`config.mk`:
```
export PLATFORM = ihp-sg13g2
export DESIGN_NAME = inst_loader
export DESIGN_NICKNAME = d
export VERILOG_FILES = /design/src/rtl/inst_loader.sv
export SDC_FILE = /design/constraint.sdc
export NUM_CORES = 1
export LEC_CHECK = 0
export ABC_AREA = 1
export CAP_MARGIN = 20
export CORE_ASPECT_RATIO = 1.5
export CORE_MARGIN = 20
export CORE_UTILIZATION = 62
export CTS_CLUSTER_DIAMETER = 80
export CTS_CLUSTER_SIZE = 5
export DETAILED_ROUTE_END_ITERATION = 10
export DONT_BUFFER_PORTS = 1
export PLACE_DENSITY = 0.8
export SYNTH_ARGS = -nofsm -noshare
export SYNTH_HDL_FRONTEND = slang
export SYNTH_SLANG_ARGS = --single-unit
```
`constraint.sdc`:
```
create_clock -name clk -period 1.8 [get_ports clk]
set_clock_uncertainty 0.1 [all_clocks]
set_input_delay 0 -clock clk [delete_from_list [all_inputs] [get_ports clk]]
set_output_delay 0 -clock clk [all_outputs]
set_load 0.05 [all_outputs]
```
`src/rtl/inst_loader.sv`:
```
// inst_loader: packs decoded instruction fields into 16-bit words
// {addr_mode, opcode, address}, buffers them in a small FIFO and writes them
// sequentially into instruction memory starting at BASE_ADDR.
module inst_loader #(
    parameter int         DEPTH     = 4,
    parameter logic [9:0] BASE_ADDR = 10'd0
) (
    input  logic        clk,
    input  logic        rst,
    input  logic        start,
    input  logic        in_valid,
    output logic        in_ready,
    input  logic        in_addr_mode,
    input  logic [4:0]  in_opcode,
    input  logic [9:0]  in_address,
    input  logic        in_last,
    output logic        mem_we,
    input  logic        mem_ready,
    output logic [9:0]  mem_addr,
    output logic [15:0] mem_wdata,
    output logic [10:0] count,
    output logic        done,
    output logic        err
);
    localparam int          AW        = (DEPTH > 1) ? $clog2(DEPTH) : 1;
    localparam logic [AW:0] FULL_OCC  = (AW + 1)'(DEPTH);
    localparam logic [9:0]  LAST_ADDR = 10'h3FF;

    typedef enum logic [1:0] {
        S_IDLE,
        S_LOAD,
        S_DONE,
        S_ERR
    } state_t;

    state_t state_q, state_d;

    logic [15:0]      fifo_word_q [DEPTH];
    logic [DEPTH-1:0] fifo_last_q;

    logic [AW-1:0] head_q, head_d;
    logic [AW-1:0] tail_q, tail_d;
    logic [AW:0]   occ_q, occ_d;
    logic [9:0]    wptr_q, wptr_d;
    logic [10:0]   count_q, count_d;
    logic          err_q, err_d;
    logic          last_seen_q, last_seen_d;
    logic [15:0]   hold_q, hold_d;

    logic        fifo_full, fifo_empty;
    logic        push, pop, flush, begin_s;
    logic        head_last;
    logic [15:0] in_word, head_word;

    assign in_word    = {in_addr_mode, in_opcode, in_address};
    assign head_word  = fifo_word_q[head_q];
    assign head_last  = fifo_last_q[head_q];
    assign fifo_empty = (occ_q == '0);
    assign fifo_full  = (occ_q == FULL_OCC);

    // When the FIFO is empty the write data keeps showing the last word written.
    assign mem_addr  = wptr_q;
    assign mem_wdata = fifo_empty ? hold_q : head_word;
    assign count     = count_q;
    assign err       = err_q;

    // Next-state logic: session FSM, FIFO handshakes and write-pointer advance.
    always_comb begin
        state_d     = state_q;
        head_d      = head_q;
        tail_d      = tail_q;
        occ_d       = occ_q;
        wptr_d      = wptr_q;
        count_d     = count_q;
        err_d       = err_q;
        last_seen_d = last_seen_q;
        hold_d      = hold_q;
        in_ready    = 1'b0;
        mem_we      = 1'b0;
        done        = 1'b0;
        push        = 1'b0;
        pop         = 1'b0;
        flush       = 1'b0;
        begin_s     = 1'b0;

        case (state_q)
            S_IDLE: begin
                if (start) begin_s = 1'b1;
            end
            S_LOAD: begin
                // A pop in the same cycle never frees a slot for a push when full.
                in_ready = !fifo_full && !last_seen_q;
                mem_we   = !fifo_empty;
                push     = in_valid && in_ready;
                pop      = mem_we && mem_ready;
                if (push) begin
                    tail_d = tail_q + AW'(1);
                    if (in_last) last_seen_d = 1'b1;
                end
                if (pop) begin
                    head_d  = head_q + AW'(1);
                    wptr_d  = wptr_q + 10'd1;
                    count_d = count_q + 11'd1;
                    hold_d  = head_word;
                end
                occ_d = occ_q + {{AW{1'b0}}, push} - {{AW{1'b0}}, pop};
                // The last word wins over overflow when both land on address 1023.
                if (pop && head_last) begin
                    state_d = S_DONE;
                end else if (pop && (wptr_q == LAST_ADDR)) begin
                    state_d = S_ERR;
                    err_d   = 1'b1;
                    flush   = 1'b1;
                end
            end
            S_DONE: begin
                done    = 1'b1;
                state_d = S_IDLE;
            end
            S_ERR: begin
                if (start) begin_s = 1'b1;
            end
            default: state_d = S_IDLE;
        endcase

        if (begin_s) begin
            state_d     = S_LOAD;
            wptr_d      = BASE_ADDR;
            count_d     = '0;
            err_d       = 1'b0;
            last_seen_d = 1'b0;
            flush       = 1'b1;
        end
        if (flush) begin
            head_d = '0;
            tail_d = '0;
            occ_d  = '0;
        end
    end

    // Control registers: FSM state, FIFO pointers, write pointer, count and flags.
    always_ff @(posedge clk) begin
        if (rst) begin
            state_q     <= S_IDLE;
            head_q      <= '0;
            tail_q      <= '0;
            occ_q       <= '0;
            wptr_q      <= BASE_ADDR;
            count_q     <= '0;
            err_q       <= 1'b0;
            last_seen_q <= 1'b0;
            hold_q      <= '0;
        end else begin
            state_q     <= state_d;
            head_q      <= head_d;
            tail_q      <= tail_d;
            occ_q       <= occ_d;
            wptr_q      <= wptr_d;
            count_q     <= count_d;
            err_q       <= err_d;
            last_seen_q <= last_seen_d;
            hold_q      <= hold_d;
        end
    end

    // FIFO storage: captures each accepted word and its last flag; not reset.
    always_ff @(posedge clk) begin
        if (push) begin
            fifo_word_q[tail_q] <= in_word;
            fifo_last_q[tail_q] <= in_last;
        end
    end
endmodule

```
`ihp-sg13g2_excerpts/config.mk`:
```
# Some lines of ihp-sg13g2/config.mk
# A value set with ?= is a default, which the design's own settings replace.
export DONT_USE_CELLS += \
sg13g2_lgcp_1 \
sg13g2_sighold \
sg13g2_slgcp_1 \
sg13g2_dfrbp_2
export IO_PLACER_V ?= Metal2
export IO_PLACER_H ?= Metal3
export MIN_ROUTING_LAYER    ?= Metal2
export MAX_ROUTING_LAYER    ?= Metal5
```
`ihp-sg13g2_excerpts/tech.lef`:
```
# Some lines of ihp-sg13g2/lef/sg13g2_tech.lef
LAYER Metal2
  TYPE ROUTING ;
  DIRECTION VERTICAL ;
  PITCH 0.48 ;
  WIDTH 0.20 ;
END Metal2
LAYER Metal3
  TYPE ROUTING ;
  DIRECTION HORIZONTAL ;
  PITCH 0.42 ;
  WIDTH 0.20 ;
END Metal3
LAYER Metal4
  TYPE ROUTING ;
  DIRECTION VERTICAL ;
  PITCH 0.48 ;
  WIDTH 0.20 ;
END Metal4
LAYER Metal5
  TYPE ROUTING ;
  DIRECTION HORIZONTAL ;
  PITCH 0.42 ;
  WIDTH 0.20 ;
END Metal5
# Some lines of ihp-sg13g2/lef/sg13g2_stdcell.lef
SITE CoreSite
  CLASS CORE ;
  SIZE 0.48 BY 3.78 ;
END CoreSite
```
`ihp-sg13g2_excerpts/setRC.tcl`:
```
# Some lines of ihp-sg13g2/setRC.tcl
# kohm/um and pF/um, for estimates until the routed wires are extracted.
set_layer_rc -layer Metal2 -resistance 2.53519E-03 -capacitance 1.69121E-04
set_layer_rc -layer Metal3 -resistance 1.54329E-03 -capacitance 1.82832E-04
set_layer_rc -layer Metal4 -resistance 6.31424E-04 -capacitance 1.66454E-04
set_layer_rc -layer Metal5 -resistance 6.84051E-04 -capacitance 8.57431E-05
set_wire_rc -signal -resistance 2.07259E-03 -capacitance 1.73072E-04
set_wire_rc -clock -resistance 2.48603E-03 -capacitance 1.44812E-04
```
`ihp-sg13g2_excerpts/cells.lib`:
```
/* Parts of the Liberty data used for synthesis and timing (excerpt, values as in the source). It
   holds, for a selection of cell families, the type with the most instances after synthesis (run
   1). Some cells of the worst setup path after layout (run 1) are included. Some of that path's
   arcs have their delay table, in full. Of an arc's conditions, only those that set its delay on
   the path are kept. Further tables are examples, with their first few index points only.
   Everything else is left out. */
/* ihp-sg13g2/lib/sg13g2_stdcell_typ_1p20V_25C.lib */
library (sg13g2_stdcell_typ_1p20V_25C) {
  delay_model : table_lookup;
  capacitive_load_unit (1,pf);
  leakage_power_unit : "1pW";
  time_unit : "1ns";
  voltage_unit : "1V";
  nom_temperature : 25;
  nom_voltage : 1.2;
  operating_conditions (sg13g2_stdcell_typ_1p20V_25C) {
    process : 1;
    temperature : 25;
    voltage : 1.2;
  }
  lu_table_template (TIMING_DELAY_7x7ds1) {
    variable_1 : input_net_transition;
    variable_2 : total_output_net_capacitance;
  }
  power_lut_template (passive_POWER_7x1ds1) {
    variable_1 : input_transition_time;
  }
  cell (sg13g2_a21oi_1) {
    area : 9.072;
    pin (Y) {
      direction : "output";
      function : "!((A1*A2)+B1)";
      max_capacitance : 0.3;
      timing () {
        related_pin : "B1";
        timing_sense : negative_unate;
        timing_type : combinational;
        when : "(A1 * !A2)";
        cell_fall (TIMING_DELAY_7x7ds1) {
          index_1 ("0.0186, 0.0966, 0.174, 0.3294, 0.6408, 1.263, 2.5074");
          index_2 ("0.001, 0.0234, 0.039, 0.0648, 0.108, 0.18, 0.3");
          values ( \
            "0.0222611, 0.0743531, 0.10908, 0.166455, 0.262454, 0.422416, 0.68893", \
            "0.0440485, 0.120523, 0.158282, 0.216673, 0.31273, 0.47274, 0.739557", \
            "0.0556424, 0.155019, 0.199287, 0.263072, 0.361697, 0.521813, 0.78804", \
            "0.0705636, 0.206756, 0.263456, 0.340963, 0.451861, 0.618426, 0.885465", \
            "0.0902977, 0.282609, 0.35997, 0.462048, 0.600134, 0.793414, 1.07854", \
            "0.11463, 0.387467, 0.498386, 0.638619, 0.826027, 1.07259, 1.41312", \
            "0.142128, 0.521548, 0.682962, 0.887897, 1.14802, 1.48885, 1.93339" \
          );
        }
      }
    }
    pin (A1) {
      direction : "input";
      capacitance : 0.00301392;
      rise_capacitance : 0.00298592;
      fall_capacitance : 0.00304192;
    }
    pin (A2) {
      direction : "input";
      capacitance : 0.00304949;
      rise_capacitance : 0.00309582;
      fall_capacitance : 0.00300316;
    }
    pin (B1) {
      direction : "input";
      capacitance : 0.00287829;
      rise_capacitance : 0.0029488;
      fall_capacitance : 0.00280779;
    }
  }
  cell (sg13g2_buf_1) {
    area : 7.2576;
    pin (X) {
      direction : "output";
      function : "A";
      max_capacitance : 0.3;
      timing () {
        related_pin : "A";
        timing_sense : positive_unate;
        timing_type : combinational;
        cell_rise (TIMING_DELAY_7x7ds1) {
          index_1 ("0.0186, 0.0966, 0.174, 0.3294, 0.6408, 1.263, 2.5074");
          index_2 ("0.001, 0.0234, 0.039, 0.0648, 0.108, 0.18, 0.3");
          values ( \
            "0.0497009, 0.115315, 0.158891, 0.230819, 0.350969, 0.551218, 0.884669", \
            "0.0829743, 0.149228, 0.192875, 0.26469, 0.385024, 0.585176, 0.91895", \
            "0.103788, 0.170779, 0.214343, 0.286279, 0.406452, 0.606907, 0.940268", \
            "0.132908, 0.202704, 0.246186, 0.317797, 0.437829, 0.63809, 0.971759", \
            "0.172056, 0.249008, 0.292117, 0.363637, 0.483223, 0.683356, 1.01661", \
            "0.224761, 0.315172, 0.358203, 0.429152, 0.5489, 0.747993, 1.08054", \
            "0.295565, 0.406667, 0.45348, 0.525325, 0.64542, 0.845755, 1.1786" \
          );
        }
      }
    }
    pin (A) {
      direction : "input";
      capacitance : 0.00226339;
      rise_capacitance : 0.00229273;
      fall_capacitance : 0.00223405;
    }
  }
  cell (sg13g2_dfrbpq_1) {
    area : 48.9888;
    cell_leakage_power : 510.516;
    pin (Q) {
      direction : "output";
      function : "IQ";
      max_capacitance : 0.3;
      timing () {
        related_pin : "CLK";
        timing_sense : non_unate;
        timing_type : rising_edge;
        cell_fall (TIMING_DELAY_7x7ds1) {
          index_1 ("0.0186, 0.0966, 0.174, 0.3294, 0.6408, 1.263, 2.5074");
          index_2 ("0.001, 0.0234, 0.039, 0.0648, 0.108, 0.18, 0.3");
          values ( \
            "0.154285, 0.209118, 0.243731, 0.300859, 0.396453, 0.555453, 0.820278", \
            "0.191894, 0.246853, 0.281603, 0.338701, 0.434144, 0.593605, 0.857955", \
            "0.217177, 0.272107, 0.306819, 0.363899, 0.459339, 0.618299, 0.883161", \
            "0.253708, 0.308658, 0.343414, 0.400468, 0.495945, 0.654813, 0.919667", \
            "0.304544, 0.359502, 0.394272, 0.451322, 0.546755, 0.705678, 0.97054", \
            "0.373717, 0.428682, 0.463415, 0.520528, 0.615938, 0.774976, 1.03977", \
            "0.460282, 0.51517, 0.549932, 0.607023, 0.702482, 0.861511, 1.12629" \
          );
        }
      }
    }
    pin (CLK) {
      direction : "input";
      capacitance : 0.00276968;
      rise_capacitance : 0.00296935;
      fall_capacitance : 0.00253673;
      internal_power () {
        rise_power (passive_POWER_7x1ds1) {
          index_1 ("0.0186, 0.0966");
          values ( \
            "0.0110468, 0.0106605" \
          );
        }
      }
    }
    pin (D) {
      direction : "input";
      capacitance : 0.00141962;
      rise_capacitance : 0.00140953;
      fall_capacitance : 0.00142972;
    }
    pin (RESET_B) {
      direction : "input";
      capacitance : 0.00508666;
      rise_capacitance : 0.00509659;
      fall_capacitance : 0.00507838;
    }
    ff (IQ,IQN) {
      clear : "RESET_B'";
      clocked_on : "CLK";
      next_state : "D";
    }
  }
  cell (sg13g2_nand2_1) {
    area : 7.2576;
    cell_leakage_power : 81.2456;
    pin (Y) {
      direction : "output";
      function : "!(A*B)";
      max_capacitance : 0.3;
    }
    pin (A) {
      direction : "input";
      capacitance : 0.00288593;
      rise_capacitance : 0.00292764;
      fall_capacitance : 0.00284422;
    }
    pin (B) {
      direction : "input";
      capacitance : 0.00297812;
      rise_capacitance : 0.00309603;
      fall_capacitance : 0.0028602;
    }
  }
  cell (sg13g2_o21ai_1) {
    area : 9.072;
    cell_leakage_power : 126.64;
    pin (Y) {
      direction : "output";
      function : "!((A1+A2)*B1)";
      max_capacitance : 0.3;
    }
    pin (A1) {
      direction : "input";
      capacitance : 0.00337155;
      rise_capacitance : 0.00346418;
      fall_capacitance : 0.00327892;
    }
    pin (A2) {
      direction : "input";
      capacitance : 0.0033406;
      rise_capacitance : 0.00352754;
      fall_capacitance : 0.00315366;
    }
    pin (B1) {
      direction : "input";
      capacitance : 0.00320963;
      rise_capacitance : 0.00329962;
      fall_capacitance : 0.00311964;
    }
  }
}
```
* Cells and area after synthesis (run 1), for the excerpt's cell types
** Instances and area
- nand2_1 :: count 121, area 878.2 µm²
- dfrbpq_1 :: count 118, area 5780.7 µm²
- o21ai_1 :: count 90, area 816.5 µm²
- a21oi_1 :: count 71, area 644.1 µm²
- buf_1 :: count 27, area 196.0 µm²
- types not in the excerpt (20) :: count 235, area 1845.2 µm²
- all cells :: count 662, area 10160.6 µm²

* Cell delays on the worst setup path of the routed design (run 1)
With extracted wires. A load is pins plus wire; the timer also models wire resistance, so a delay can differ from the table's value at that load.
** Launch
- Path type :: reg-to-output
- Launch clock arrival :: 0.3585 ns
** Arcs
- dfrbpq_1 :: timing arc CLK to Q, edges rise to fall, input wire delay 0.0000 ns, input slew 0.0225 ns, fanout 1, load 0.0054 pF, arc delay 0.1668 ns, output arrival 0.5252 ns
- inv_1 :: timing arc A to Y, edges fall to rise, input wire delay 0.0000 ns, input slew 0.0260 ns, fanout 8, load 0.0416 pF, arc delay 0.1387 ns, output arrival 0.6640 ns
- buf_1 :: timing arc A to X, edges rise to rise, input wire delay 0.0005 ns, input slew 0.1721 ns, fanout 6, load 0.0312 pF, arc delay 0.1917 ns, output arrival 0.8562 ns
- buf_1 :: timing arc A to X, edges rise to rise, input wire delay 0.0006 ns, input slew 0.1335 ns, fanout 6, load 0.0266 pF, arc delay 0.1681 ns, output arrival 1.0249 ns
- a21oi_1 :: timing arc B1 to Y, edges rise to fall, input wire delay 0.0004 ns, input slew 0.1147 ns, fanout 1, load 0.0038 pF, arc delay 0.0569 ns, output arrival 1.0821 ns
- o21ai_1 :: timing arc B1 to Y, edges fall to rise, input wire delay 0.0000 ns, input slew 0.0638 ns, fanout 1, load 0.0039 pF, arc delay 0.0516 ns, output arrival 1.1337 ns
- nand2_1 :: timing arc A to Y, edges rise to fall, input wire delay 0.0000 ns, input slew 0.0810 ns, fanout 2, load 0.0141 pF, arc delay 0.1118 ns, output arrival 1.2455 ns
- a21oi_1 :: timing arc A1 to Y, edges fall to rise, input wire delay 0.0002 ns, input slew 0.0974 ns, fanout 1, load 0.0038 pF, arc delay 0.0903 ns, output arrival 1.3360 ns
- buf_1 :: timing arc A to X, edges rise to rise, input wire delay 0.0000 ns, input slew 0.0636 ns, fanout 1, load 0.0542 pF, arc delay 0.2200 ns, output arrival 1.5560 ns
** At the end point
- Arrival :: 1.5572 ns
- Required time :: 1.7000 ns
- Setup slack :: 0.1428 ns

==> results.md, run 1 <==
- Layout Cells excl Fill: 919
- Critical path type: reg2out
- ANT cells: 0
- Vias per std cell: 5.48
- Most common cell after layout, fill and taps aside: nand2_1
- WP data required: 1.70 ns
- CP endpoint kind: output pin
- Status: finished with violations
- Post-route antenna net violation count: 0
- Tot Pwr: 8130 uW
- Clock Root Buffer: buf_8
- Top post-synthesis cells by area: dfrbpq_1, nand2_1, o21ai_1
- Fill count: 582
- Yosys reg bits: 118
- Max Cap Violations: 0
- PortBufs: 0
- Leak Pwr: 0.247 uW
- Die area: 28400 um^2
- First-pass GRT wire length: 31.4 mm
- Placed Cells: 836
- Commonest cells after routing, fill and taps aside: nand2_1, dfrbpq_1, tiehi, o21ai_1, buf_1
- Clk pin slew, worst setup/hold paths: 0.02 ns
- Final hold slack: 0.0933 ns
- Distinct cells, synth: 25
- Top cell type by total area after synthesis: dfrbpq_1
- Starting Density: 64.5%
- IO Count: 63
- Chip Height: 197 um
- Wire per inst: 21.3 um
- Peak supply drop: 10.6 mV
- GRT Total Usage: 9.63%
- Clk buf depth: 3
- First-pass detailed-route iteration total: 4
- YS warnings: 1
- Tap cell count: 0
- Initial antenna violation count: 0
- Count of final hold-check violations: 0
- Failing checks: fanout limit
- Fin area: 13400 um^2
- CTS buffer count: 49
- Setup-failing EPs final: 0
- CTS tree: done
- RSZ-0062 raised after global routing: false
- Seq/Total Area, Yosys: 56.9%
- Mean Syn Cell Area: 15.3 um^2
- Share of cells above drive strength 1: 7.18%
- Placer congestion estimate: 0.508
- Power density over cell area: 608 nW/um^2
- Vias in the first global route: 4947
- Placed Area: 11400 um^2
- FMAX: 0.603 GHz
- Final max-slew violation count: 0
- Row count: 40
- Synth Cell Area: 10200 um^2
- Clock Latency Late Sink: 0.36 ns
- Clock sink count: 118
- Core area: 15700 um^2
- Post-DP HPWL: 13.9 mm
- Slew HR: 81.7%
- Post-Syn Instances: 662
- WL final: 19.6 mm
- Vias post-DR: 5035
- Max FO, Critical Path: 8
- 1st-iter DRT viols: 299
- H-tree Lvls: 5
- WP data arrival: 1.56 ns
- Min Clock Period, post-route: 1.66 ns
- Synth top area share: 56.9%
- Largest net degree at the start of global routing: 17
- NumNets Final: 933
- Postcts setup bufs: 0
- Final TNS setup: 0 ns
- Die Span X: 145 um
- Min-Delay Path Class: in2reg
- Remaining DRCs: 0
- Grt total ovfl: 0
- Worst-margin pin slew: 0.458 ns
- Tcrit/Tclk final: 92.1%
- Area Growth Syn to Fin: 31.5%
- Setup crit start kind: flop
- Pins over their fanout limit: 1
[sequential cells by signal, summed over array words and instances, names as in the netlist, 2 cells and up, named ones only]
register / cells
count: 11
mem_addr: 10
fifo_word_q: 64
hold_q: 16
fifo_last_q: 4
state_q: 2
head_q: 2
tail_q: 2
occ_q: 3
[path summary, 6_finish.rpt]
check,start,end,slack [ns],cells past startpoint
setup / recovery,flop,mem_wdata[3],0.14,8
hold / removal,in_address[9],fifo_word_q[3][9]$_DFFE_PP_,0.09,3
setup reg to reg,occ_q[1]$_SDFFE_PP0P_,state_q[0]$_SDFFE_PP0P_,0.16,11
hold reg to reg,fifo_word_q[2][3]$_DFFE_PP_,fifo_word_q[2][3]$_DFFE_PP_,0.19,2
[routing by layer]
layer | routed length (um) | vias to the layer above | global-route usage (%)
Metal5 | 18 | - | 0
Metal4 | 796 | 4 | 0.147
Metal3 | 7470 | 149 | 12.6
Metal2 | 11300 | 2249 | 27.8
Metal1 | - | 2633 | -
[layout make-up]
| cell class | instances | area [um^2] | area share (%) |
|---|---|---|---|
| timing repair buffer | 118 | 1100 | 8.25 |
| multi-input combinational | 438 | 3690 | 27.6 |
| tie | 118 | 856 | 6.41 |
| inverter | 68 | 372 | 2.78 |
| clock inverter | 10 | 54.4 | 0.407 |
| clock buffer | 49 | 1500 | 11.3 |
| sequential | 118 | 5780 | 43.3 |
[synth_stat cells]
cell,instances
nand2_1,121
dfrbpq_1,118
o21ai_1,90
nor2_1,74
a21oi_1,71
inv_1,67
buf_1,27
nor3_1,26
nand3_1,25
nor2b_1,8
buf_2,5
buf_4,5
xnor2_1,4
and3_1,3
nand2b_1,3
nor2_2,3
and2_1,2
nand4_1,2
nor3_2,2
a21o_1,1
inv_2,1
nand2_2,1
nor2b_2,1
nor4_1,1
tiehi,1
[critical path: stages (launching register included)]
cell	delay [ns]
dfrbpq_1	0.17
inv_1	0.14
buf_1	0.19
buf_1	0.17
a21oi_1	0.06
o21ai_1	0.05
nand2_1	0.11
a21oi_1	0.09
buf_1	0.22
[metrics by stage]
stage / worst slack, ns / util (%)
CTS: 0.103 / 84.8
global placement: 0.310 / 72.4
finish: 0.143 / 84.9
floorplan: 0.265 / -
global route: 0.0105 / 84.9
detailed placement: 0.199 / 72.4
[what timing repair did]
action,CTS,global route
hold endpoints to repair,105,0
endpoints found under the setup margin,0,14
hold buffers,24,0
gates resized for setup,0,3
[power by group]
part | total [uW] | switching, uW | internal, uW
clock | 3670 | 1030 | 2640
sequential | 3930 | 74.7 | 3850
combinational | 534 | 356 | 178
total | 8130 | 1460 | 6670
[logic make-up after synthesis]
kind of cell	Yosys count	share of synthesized area, %
xor+xnor	4	0.571
buf+inv	105	6.75
compound gates	162	14.5
other cells	1	0.0714
simple gates	272	21.2
flops	118	56.9
No activity file was read; power rests on OpenSTA's default activity.
==> inputs of run 2 (changes only) <==
--- a/config.mk
+++ b/config.mk
@@ -14,6 +14,8 @@
 export CTS_CLUSTER_SIZE = 5
 export DETAILED_ROUTE_END_ITERATION = 10
 export DONT_BUFFER_PORTS = 1
+export HOLD_SLACK_MARGIN = 0.15
+export MAX_ROUTING_LAYER = Metal4
 export PLACE_DENSITY = 0.8
 export SYNTH_ARGS = -nofsm -noshare
 export SYNTH_HDL_FRONTEND = slang
==> results.md, run 2 (synthesis gave the netlist of run 1 again) <==
- Reg area: 5780 um^2 (unchanged)
- Endpoint of the worst hold-timing path: fifo_word_q[0][8]$_DFFE_PP_
- Max Cap Violations: 0 (unchanged)
- Max reg flops: 64 (unchanged)
- Core area: 15700 um^2 (unchanged)
- Metal4 Usage GRT: 0.245% (+0.098 points)
- Die area: 28400 um^2 (unchanged)
- First-pass detailed-route iteration total: 5 (+1)
- CP peak stage delay: 0.39 ns (+0.17 ns)
- Sw frac: 18.2% (+0.27 points)
- Tcrit/Tclk final: 97.0% (+4.9 points)
- Fill count: 518 (-11%)
- Post-route antenna net violation count: 0 (unchanged)
- Grt peak-use layer: Metal2
- Pre-CTS WS: 0.199 ns (unchanged)
- Sequential power share: 48.0% (-0.3 points)
- Worst Path Buf+Inv: 4 (unchanged)
- Pins over their fanout limit: 1 (unchanged)
- Placed Cells: 836 (unchanged)
- CTS buffer count: 49 (unchanged)
- Final worst slack: 0.0548 ns (-0.0879 ns)
- Most common cell after layout, fill and taps aside: nand2_1
- CP delay by family, top: buffers and inverters
- Tap cell count: 0 (unchanged)
- RR Endpoint: last_seen_q$_SDFFE_PP0P_
- Leak Pwr: 0.241 uW (-2.6%)
- Wire per inst: 22.5 um (+5.6%)
- Slew HR: 81.7% (about the same)
- Grt total ovfl: 0 (unchanged)
- Initial antenna violation count: 0 (unchanged)
- H-tree Lvls: 5 (unchanged)
- IO Count: 63 (unchanged)
- Sw power: 1490 uW (+2.2%)
- Vias in the first global route: 5108 (+3.3%)
- Fin area: 13700 um^2 (+2.7%)
- Crit-path cells: inv_2 > nor2_2 > inv_1 > nor2_2 > a21oi_1 > dlygate4sd3_1 > nor2_1 > dlygate4sd3_1
- Clock Root Buffer: buf_8
- Placer congestion estimate: 0.629 (+24%)
- Clock Latency Late Sink: 0.37 ns (about the same)
- Setup-failing EPs final: 0 (unchanged)
- Vias per std cell: 5.65 (+3.2%)
- WP data required: 1.95 ns (+0.25 ns)
- Area Growth Syn to Fin: 35.1%
- Largest net degree at the start of global routing: 17 (unchanged)
- Final TNS setup: 0 ns (unchanged)
- WL final: 21.3 mm (+8.4%)
- Starting Density: 64.5% (unchanged)
- Min Clock Period, post-route: 1.75 ns (+0.0879 ns)
- Commonest cells after routing, fill and taps aside: nand2_1, dfrbpq_1, tiehi, buf_1, o21ai_1
- ANT cells: 0 (unchanged)
- Setup crit start kind: flop
- CTS tree: done
- Count of final hold-check violations: 0 (unchanged)
- GR Layer Usage Metal2: 30.3% (+2.5 points)
- Worst-margin pin slew: 0.458 ns (-0.0000823 ns)
- Post-DP HPWL: 13.9 mm (unchanged)
- Reg2Reg Setup Slack: 0.05 ns (-0.11 ns)
- Max FO, Critical Path: 7 (-1)
- First-pass GRT wire length: 33.5 mm (+6.7%)
- Peak supply drop: 10.3 mV (-3.3%)
- Multi-input logic area: 3700 um^2 (+0.15%)
- Largest Register: fifo_word_q
- Comb power frac: 7.0% (+0.4 points)
- Placed Area: 11400 um^2 (unchanged)
- Clk pin slew, worst setup/hold paths: 0.02 ns (about the same)
- Metal3 Usage GRT: 12.9% (+0.30 points)
- Clk buf depth: 3 (unchanged)
- Int Power: 6700 uW (+0.36%)
- Failing checks: fanout limit
- CP max-delay cell: dlygate4sd3_1
- Critical path type: reg2reg
- Row count: 40 (unchanged)
- Clock power frac: 45.0% (about the same)
- Final max-slew violation count: 0 (unchanged)
- Power density over cell area: 597 nW/um^2 (-2.0%)
- 1st-iter DRT viols: 377 (+26%)
- GRT Total Usage: 14.3% (+4.7 points)
- Hold Path Stages: 2 (-1)
- RSZ-0062 raised after global routing: true
- Min-Delay Path Class: reg2reg
- Layout Cells excl Fill: 944 (+2.7%)
- Clock sink count: 118 (unchanged)
- Worst r2r path cells: 8 (-3)
- WP data arrival: 1.89 ns (+0.33 ns)
- NumNets Final: 958 (+2.7%)
- FMAX: 0.573 GHz (-5.0%)
- Share of cells above drive strength 1: 7.20% (+0.022 points)
- Worst r2r src: state_q[0]$_SDFFE_PP0P_
- Remaining DRCs: 0 (unchanged)
- PortBufs: 0 (unchanged)
- Final hold slack: 0.189 ns (+0.0955 ns)
- CP endpoint kind: flop
- Vias post-DR: 5335 (+6.0%)
- Chip Height: 197 um (unchanged)
- Hold path start: fifo_word_q[0][8]$_DFFE_PP_
- Status: finished with violations
- Die Span X: 145 um (unchanged)
## run 2: cell types whose count changed in the layout (fill, tap and decap cells not counted)
cell           delta
dlygate4sd3_1    +19
buf_1             +6
a21oi_1           -1
a21oi_2           +1
inv_1             -1
inv_2             +1
## run 2: stage by stage
stage / util [%] / power, uW
2_1_floorplan: - / 4300
3_3_place_gp: 72.4 / 4400
3_5_place_dp: 72.4 / 4430
4_1_cts: 86.8 / 8160
5_1_grt: 87.2 / 8410
6_report: 87.2 / 8190
## run 2: power groups by stage
stage	clock, uW	sequential [uW]	combinational [uW]
detailed placement	0	3950	475
CTS	3690	3930	547
floorplan	0	3930	366
global placement	0	3950	453
global route	3840	3950	630
finish	3680	3930	571
## run 2: what timing repair did
item / 4_1_cts / 5_1_grt
hold endpoints to repair: 118 / 0
setup endpoints to repair: 0 / 24
resized for setup: 0 / 5
setup buffers: 0 / 6
hold buffers: 43 / 0
## run 2: final cells by class
cell class	instances	share of cell area, %
tie	118	6.24
clock inverter	10	0.397
timing repair buffer	143	10.6
sequential	118	42.1
clock buffer	49	11.0
multi-input combinational	438	27.0
inverter	68	2.72
## run 2: worst min-delay path: stages, from the launching register on
cell	delay (ns)
dfrbpq_1	0.17
nand2_1	0.04
o21ai_1	0.04
## run 2: how the worst max path moves through the flow
stage	from	end	slack [ns]	depth (start not counted)
global route	state_q[0]$_SDFFE_PP0P_	last_seen_q$_SDFFE_PP0P_	-0.04	8
detailed placement	occ_q[1]$_SDFFE_PP0P_	fifo_word_q[1][5]$_DFFE_PP_	0.20	10
floorplan	state_q[1]$_SDFFE_PP0P_	mem_addr[8]$_SDFFE_PP0P_	0.27	8
finish	state_q[0]$_SDFFE_PP0P_	last_seen_q$_SDFFE_PP0P_	0.05	8
global placement	state_q[0]$_SDFFE_PP0P_	fifo_word_q[2][5]$_DFFE_PP_	0.31	8
CTS	occ_q[1]$_SDFFE_PP0P_	last_seen_q$_SDFFE_PP0P_	0.02	8
## run 2: per-layer routing
layer | wire length (um) | part of all wire (%)
Metal5 | 0 | 0
Metal4 | 1120 | 5.3
Metal3 | 7790 | 37
Metal2 | 12300 | 58
==> inputs of run 3 (changes only) <==
--- a/config.mk
+++ b/config.mk
@@ -14,6 +14,7 @@
 export CTS_CLUSTER_SIZE = 5
 export DETAILED_ROUTE_END_ITERATION = 10
 export DONT_BUFFER_PORTS = 1
+export GPL_TIMING_DRIVEN = 0
 export HOLD_SLACK_MARGIN = 0.15
 export MAX_ROUTING_LAYER = Metal4
 export PLACE_DENSITY = 0.8
==> constraint.sdc (replaced) <==
create_clock -name clk -period 1.8 [get_ports clk]
set_clock_uncertainty 0.1 [all_clocks]
set_input_delay 0 -clock clk [delete_from_list [all_inputs] [get_ports clk]]
set_output_delay 0 -clock clk [all_outputs]
set_load 0.1 [all_outputs]
==> results.md, run 3 (synthesis gave the netlist of run 1 again) <==
- Status: finished with violations
- Failing checks: fanout limit
- Vias per std cell: 5.99 (+6.0%)
- PortBufs: 0 (unchanged)
- Placer congestion estimate: 0.644 (+2.4%)
- Tcrit/Tclk final: 95.4% (-1.5 points)
- Peak supply drop: 9.46 mV (-7.8%)
- H-tree Lvls: 5 (unchanged)
- WL final: 24.7 mm (+16%)
- Layout Cells excl Fill: 921 (-2.4%)
- Critical path type: reg2reg
- Clock Latency Late Sink: 0.37 ns (about the same)
- Power density over cell area: 604 nW/um^2 (+1.3%)
- Core area: 15700 um^2 (unchanged)
- Count of final hold-check violations: 0 (unchanged)
- Max reg flops: 64 (unchanged)
- Vias in the first global route: 5382 (+5.4%)
- Hold path start: rst
- Worst-margin pin slew: 0.504 ns (+0.0457 ns)
- WP data required: 1.93 ns (-0.02 ns)
- Initial antenna violation count: 0 (unchanged)
- Placed Cells: 810 (-3.1%)
- CTS tree: done
- Largest net degree at the start of global routing: 17 (unchanged)
- Slew HR: 79.9% (-1.8 points)
- Endpoint of the worst hold-timing path: count[1]$_SDFFE_PP0P_
- RR Endpoint: hold_q[14]$_SDFFE_PP0P_
- IO Count: 63 (unchanged)
- FMAX: 0.582 GHz (+1.6%)
- Metal4 wire length: 2.30 mm (+110%)
- Metal2 wire length: 13.5 mm (+9.3%)
- Tap cell count: 0 (unchanged)
- Clock Root Buffer: buf_8
- Chip Height: 197 um (unchanged)
- Min-Delay Path Class: in2reg
- Setup crit start kind: flop
- Largest Register: fifo_word_q
- Post-DP HPWL: 16.3 mm (+17%)
- ANT cells: 0 (unchanged)
- Worst r2r path cells: 12 (+4)
- NumNets Final: 935 (-2.4%)
- 1st-iter DRT viols: 394 (+4.5%)
- Grt total ovfl: 0 (unchanged)
- Die area: 28400 um^2 (unchanged)
- Max FO, Critical Path: 8 (+1)
- Fin area: 13800 um^2 (+0.62%)
- Leak Pwr: 0.244 uW (+1.2%)
- Pins over their fanout limit: 1 (unchanged)
- Min Clock Period, post-route: 1.72 ns (-0.0275 ns)
- Final TNS setup: 0 ns (unchanged)
- Final worst slack: 0.0824 ns (+0.0275 ns)
- Clk pin slew, worst setup/hold paths: 0.02 ns (about the same)
- Commonest cells after routing, fill and taps aside: tiehi, nand2_1, dfrbpq_1, o21ai_1, inv_1
- Reg2Reg Setup Slack: 0.08 ns (+0.03 ns)
- Area Growth Syn to Fin: 35.9%
- Remaining DRCs: 0 (unchanged)
- DR top layer: Metal4
- Tot Pwr: 8350 uW (+2.0%)
- Placed Area: 11200 um^2 (-1.5%)
- Setup-failing EPs final: 0 (unchanged)
- Most common cell after layout, fill and taps aside: tiehi
- Pre-CTS WS: -0.229 ns (-0.428 ns)
- Worst r2r src: occ_q[0]$_SDFFE_PP0P_
- Clock sink count: 118 (unchanged)
- Max Cap Violations: 0 (unchanged)
- Final max-slew violation count: 0 (unchanged)
- GRT Total Usage: 16.4% (+2.1 points)
- Share of cells above drive strength 1: 14.0% (+6.8 points)
- Wire per inst: 26.8 um (+19%)
- Metal3 WL post-DR: 8.86 mm (+14%)
- Starting Density: 64.5% (unchanged)
- CP endpoint kind: flop
- Clk buf depth: 3 (unchanged)
- Row count: 40 (unchanged)
- Hold Path Stages: 4 (+2)
- WP data arrival: 1.84 ns (-0.05 ns)
- Post-route antenna net violation count: 0 (unchanged)
- First-pass GRT wire length: 37.7 mm (+13%)
- Vias post-DR: 5517 (+3.4%)
- Die Span X: 145 um (unchanged)
- CTS buffer count: 49 (unchanged)
- First-pass detailed-route iteration total: 5 (unchanged)
-- run 3: cell count changes in the layout (fill, tap and decap cells not counted), sizes merged --
cell,delta
dlygate4sd3,-2
buf,-21
-- run 3: per-layer routing --
layer	vias to the layer above	global-route usage (%)
Metal1	2638	-
Metal2	2551	34.1
Metal5	-	-
Metal3	328	14.7
Metal4	0	1.08
-- run 3: final cells by class --
type / count / area (um^2)
Buffer: 36 / 316
Fill cell: 495 / 1940
Multi-Input combinational cell: 438 / 3820
Clock inverter: 10 / 54.4
Inverter: 68 / 379
Clock buffer: 49 / 1500
Sequential cell: 118 / 5790
Tie cell: 118 / 856
Timing Repair Buffer: 84 / 1080
-- run 3: where the power goes --
part / switching [uW] / internal [uW] / total (uW)
sequential: 83.3 / 3850 / 3940
clock: 1070 / 2650 / 3720
combinational: 486 / 210 / 696
-- run 3: worst max path at each step --
stage	from	end	slack, ns
after floorplan	count[1]$_SDFFE_PP0P_	count[10]$_SDFFE_PP0P_	0.22
after global placement	flop	mem_wdata[8]	-0.005
after detailed placement	occ_q[1]$_SDFFE_PP0P_	mem_addr[0]$_SDFFE_PP0P_	-0.23
after CTS	flop	mem_wdata[13]	0.0008
after global routing	occ_q[2]$_SDFFE_PP0P_	hold_q[14]$_SDFFE_PP0P_	-0.05
final	occ_q[0]$_SDFFE_PP0P_	hold_q[14]$_SDFFE_PP0P_	0.08
-- run 3: per-stage QoR --
stage | hold WS (ns) | util, %
after global routing | 0.173 | 87.7
final | 0.166 | 87.7
after global placement | 0.0260 | 69.9
after floorplan | 0.0175 | -
after detailed placement | 0.0259 | 71.4
after CTS | 0.183 | 86.7
-- run 3: critical path: stages (launching register included) --
cell,delay (ns)
dfrbpq_1,0.20
nor2_2,0.06
nand2_1,0.04
buf_4,0.12
nand3_1,0.08
buf_4,0.09
buf_2,0.13
inv_2,0.07
buf_4,0.14
buf_1,0.14
buf_2,0.17
o21ai_1,0.11
a21oi_1,0.13
-- run 3: what timing repair did --
item,4_1_cts,5_1_grt
endpoints found under the setup margin,38,91
hold endpoints to repair,118,0
setup buffers,1,10
hold buffers,42,0
resized for setup,43,26
pin swaps,7,10
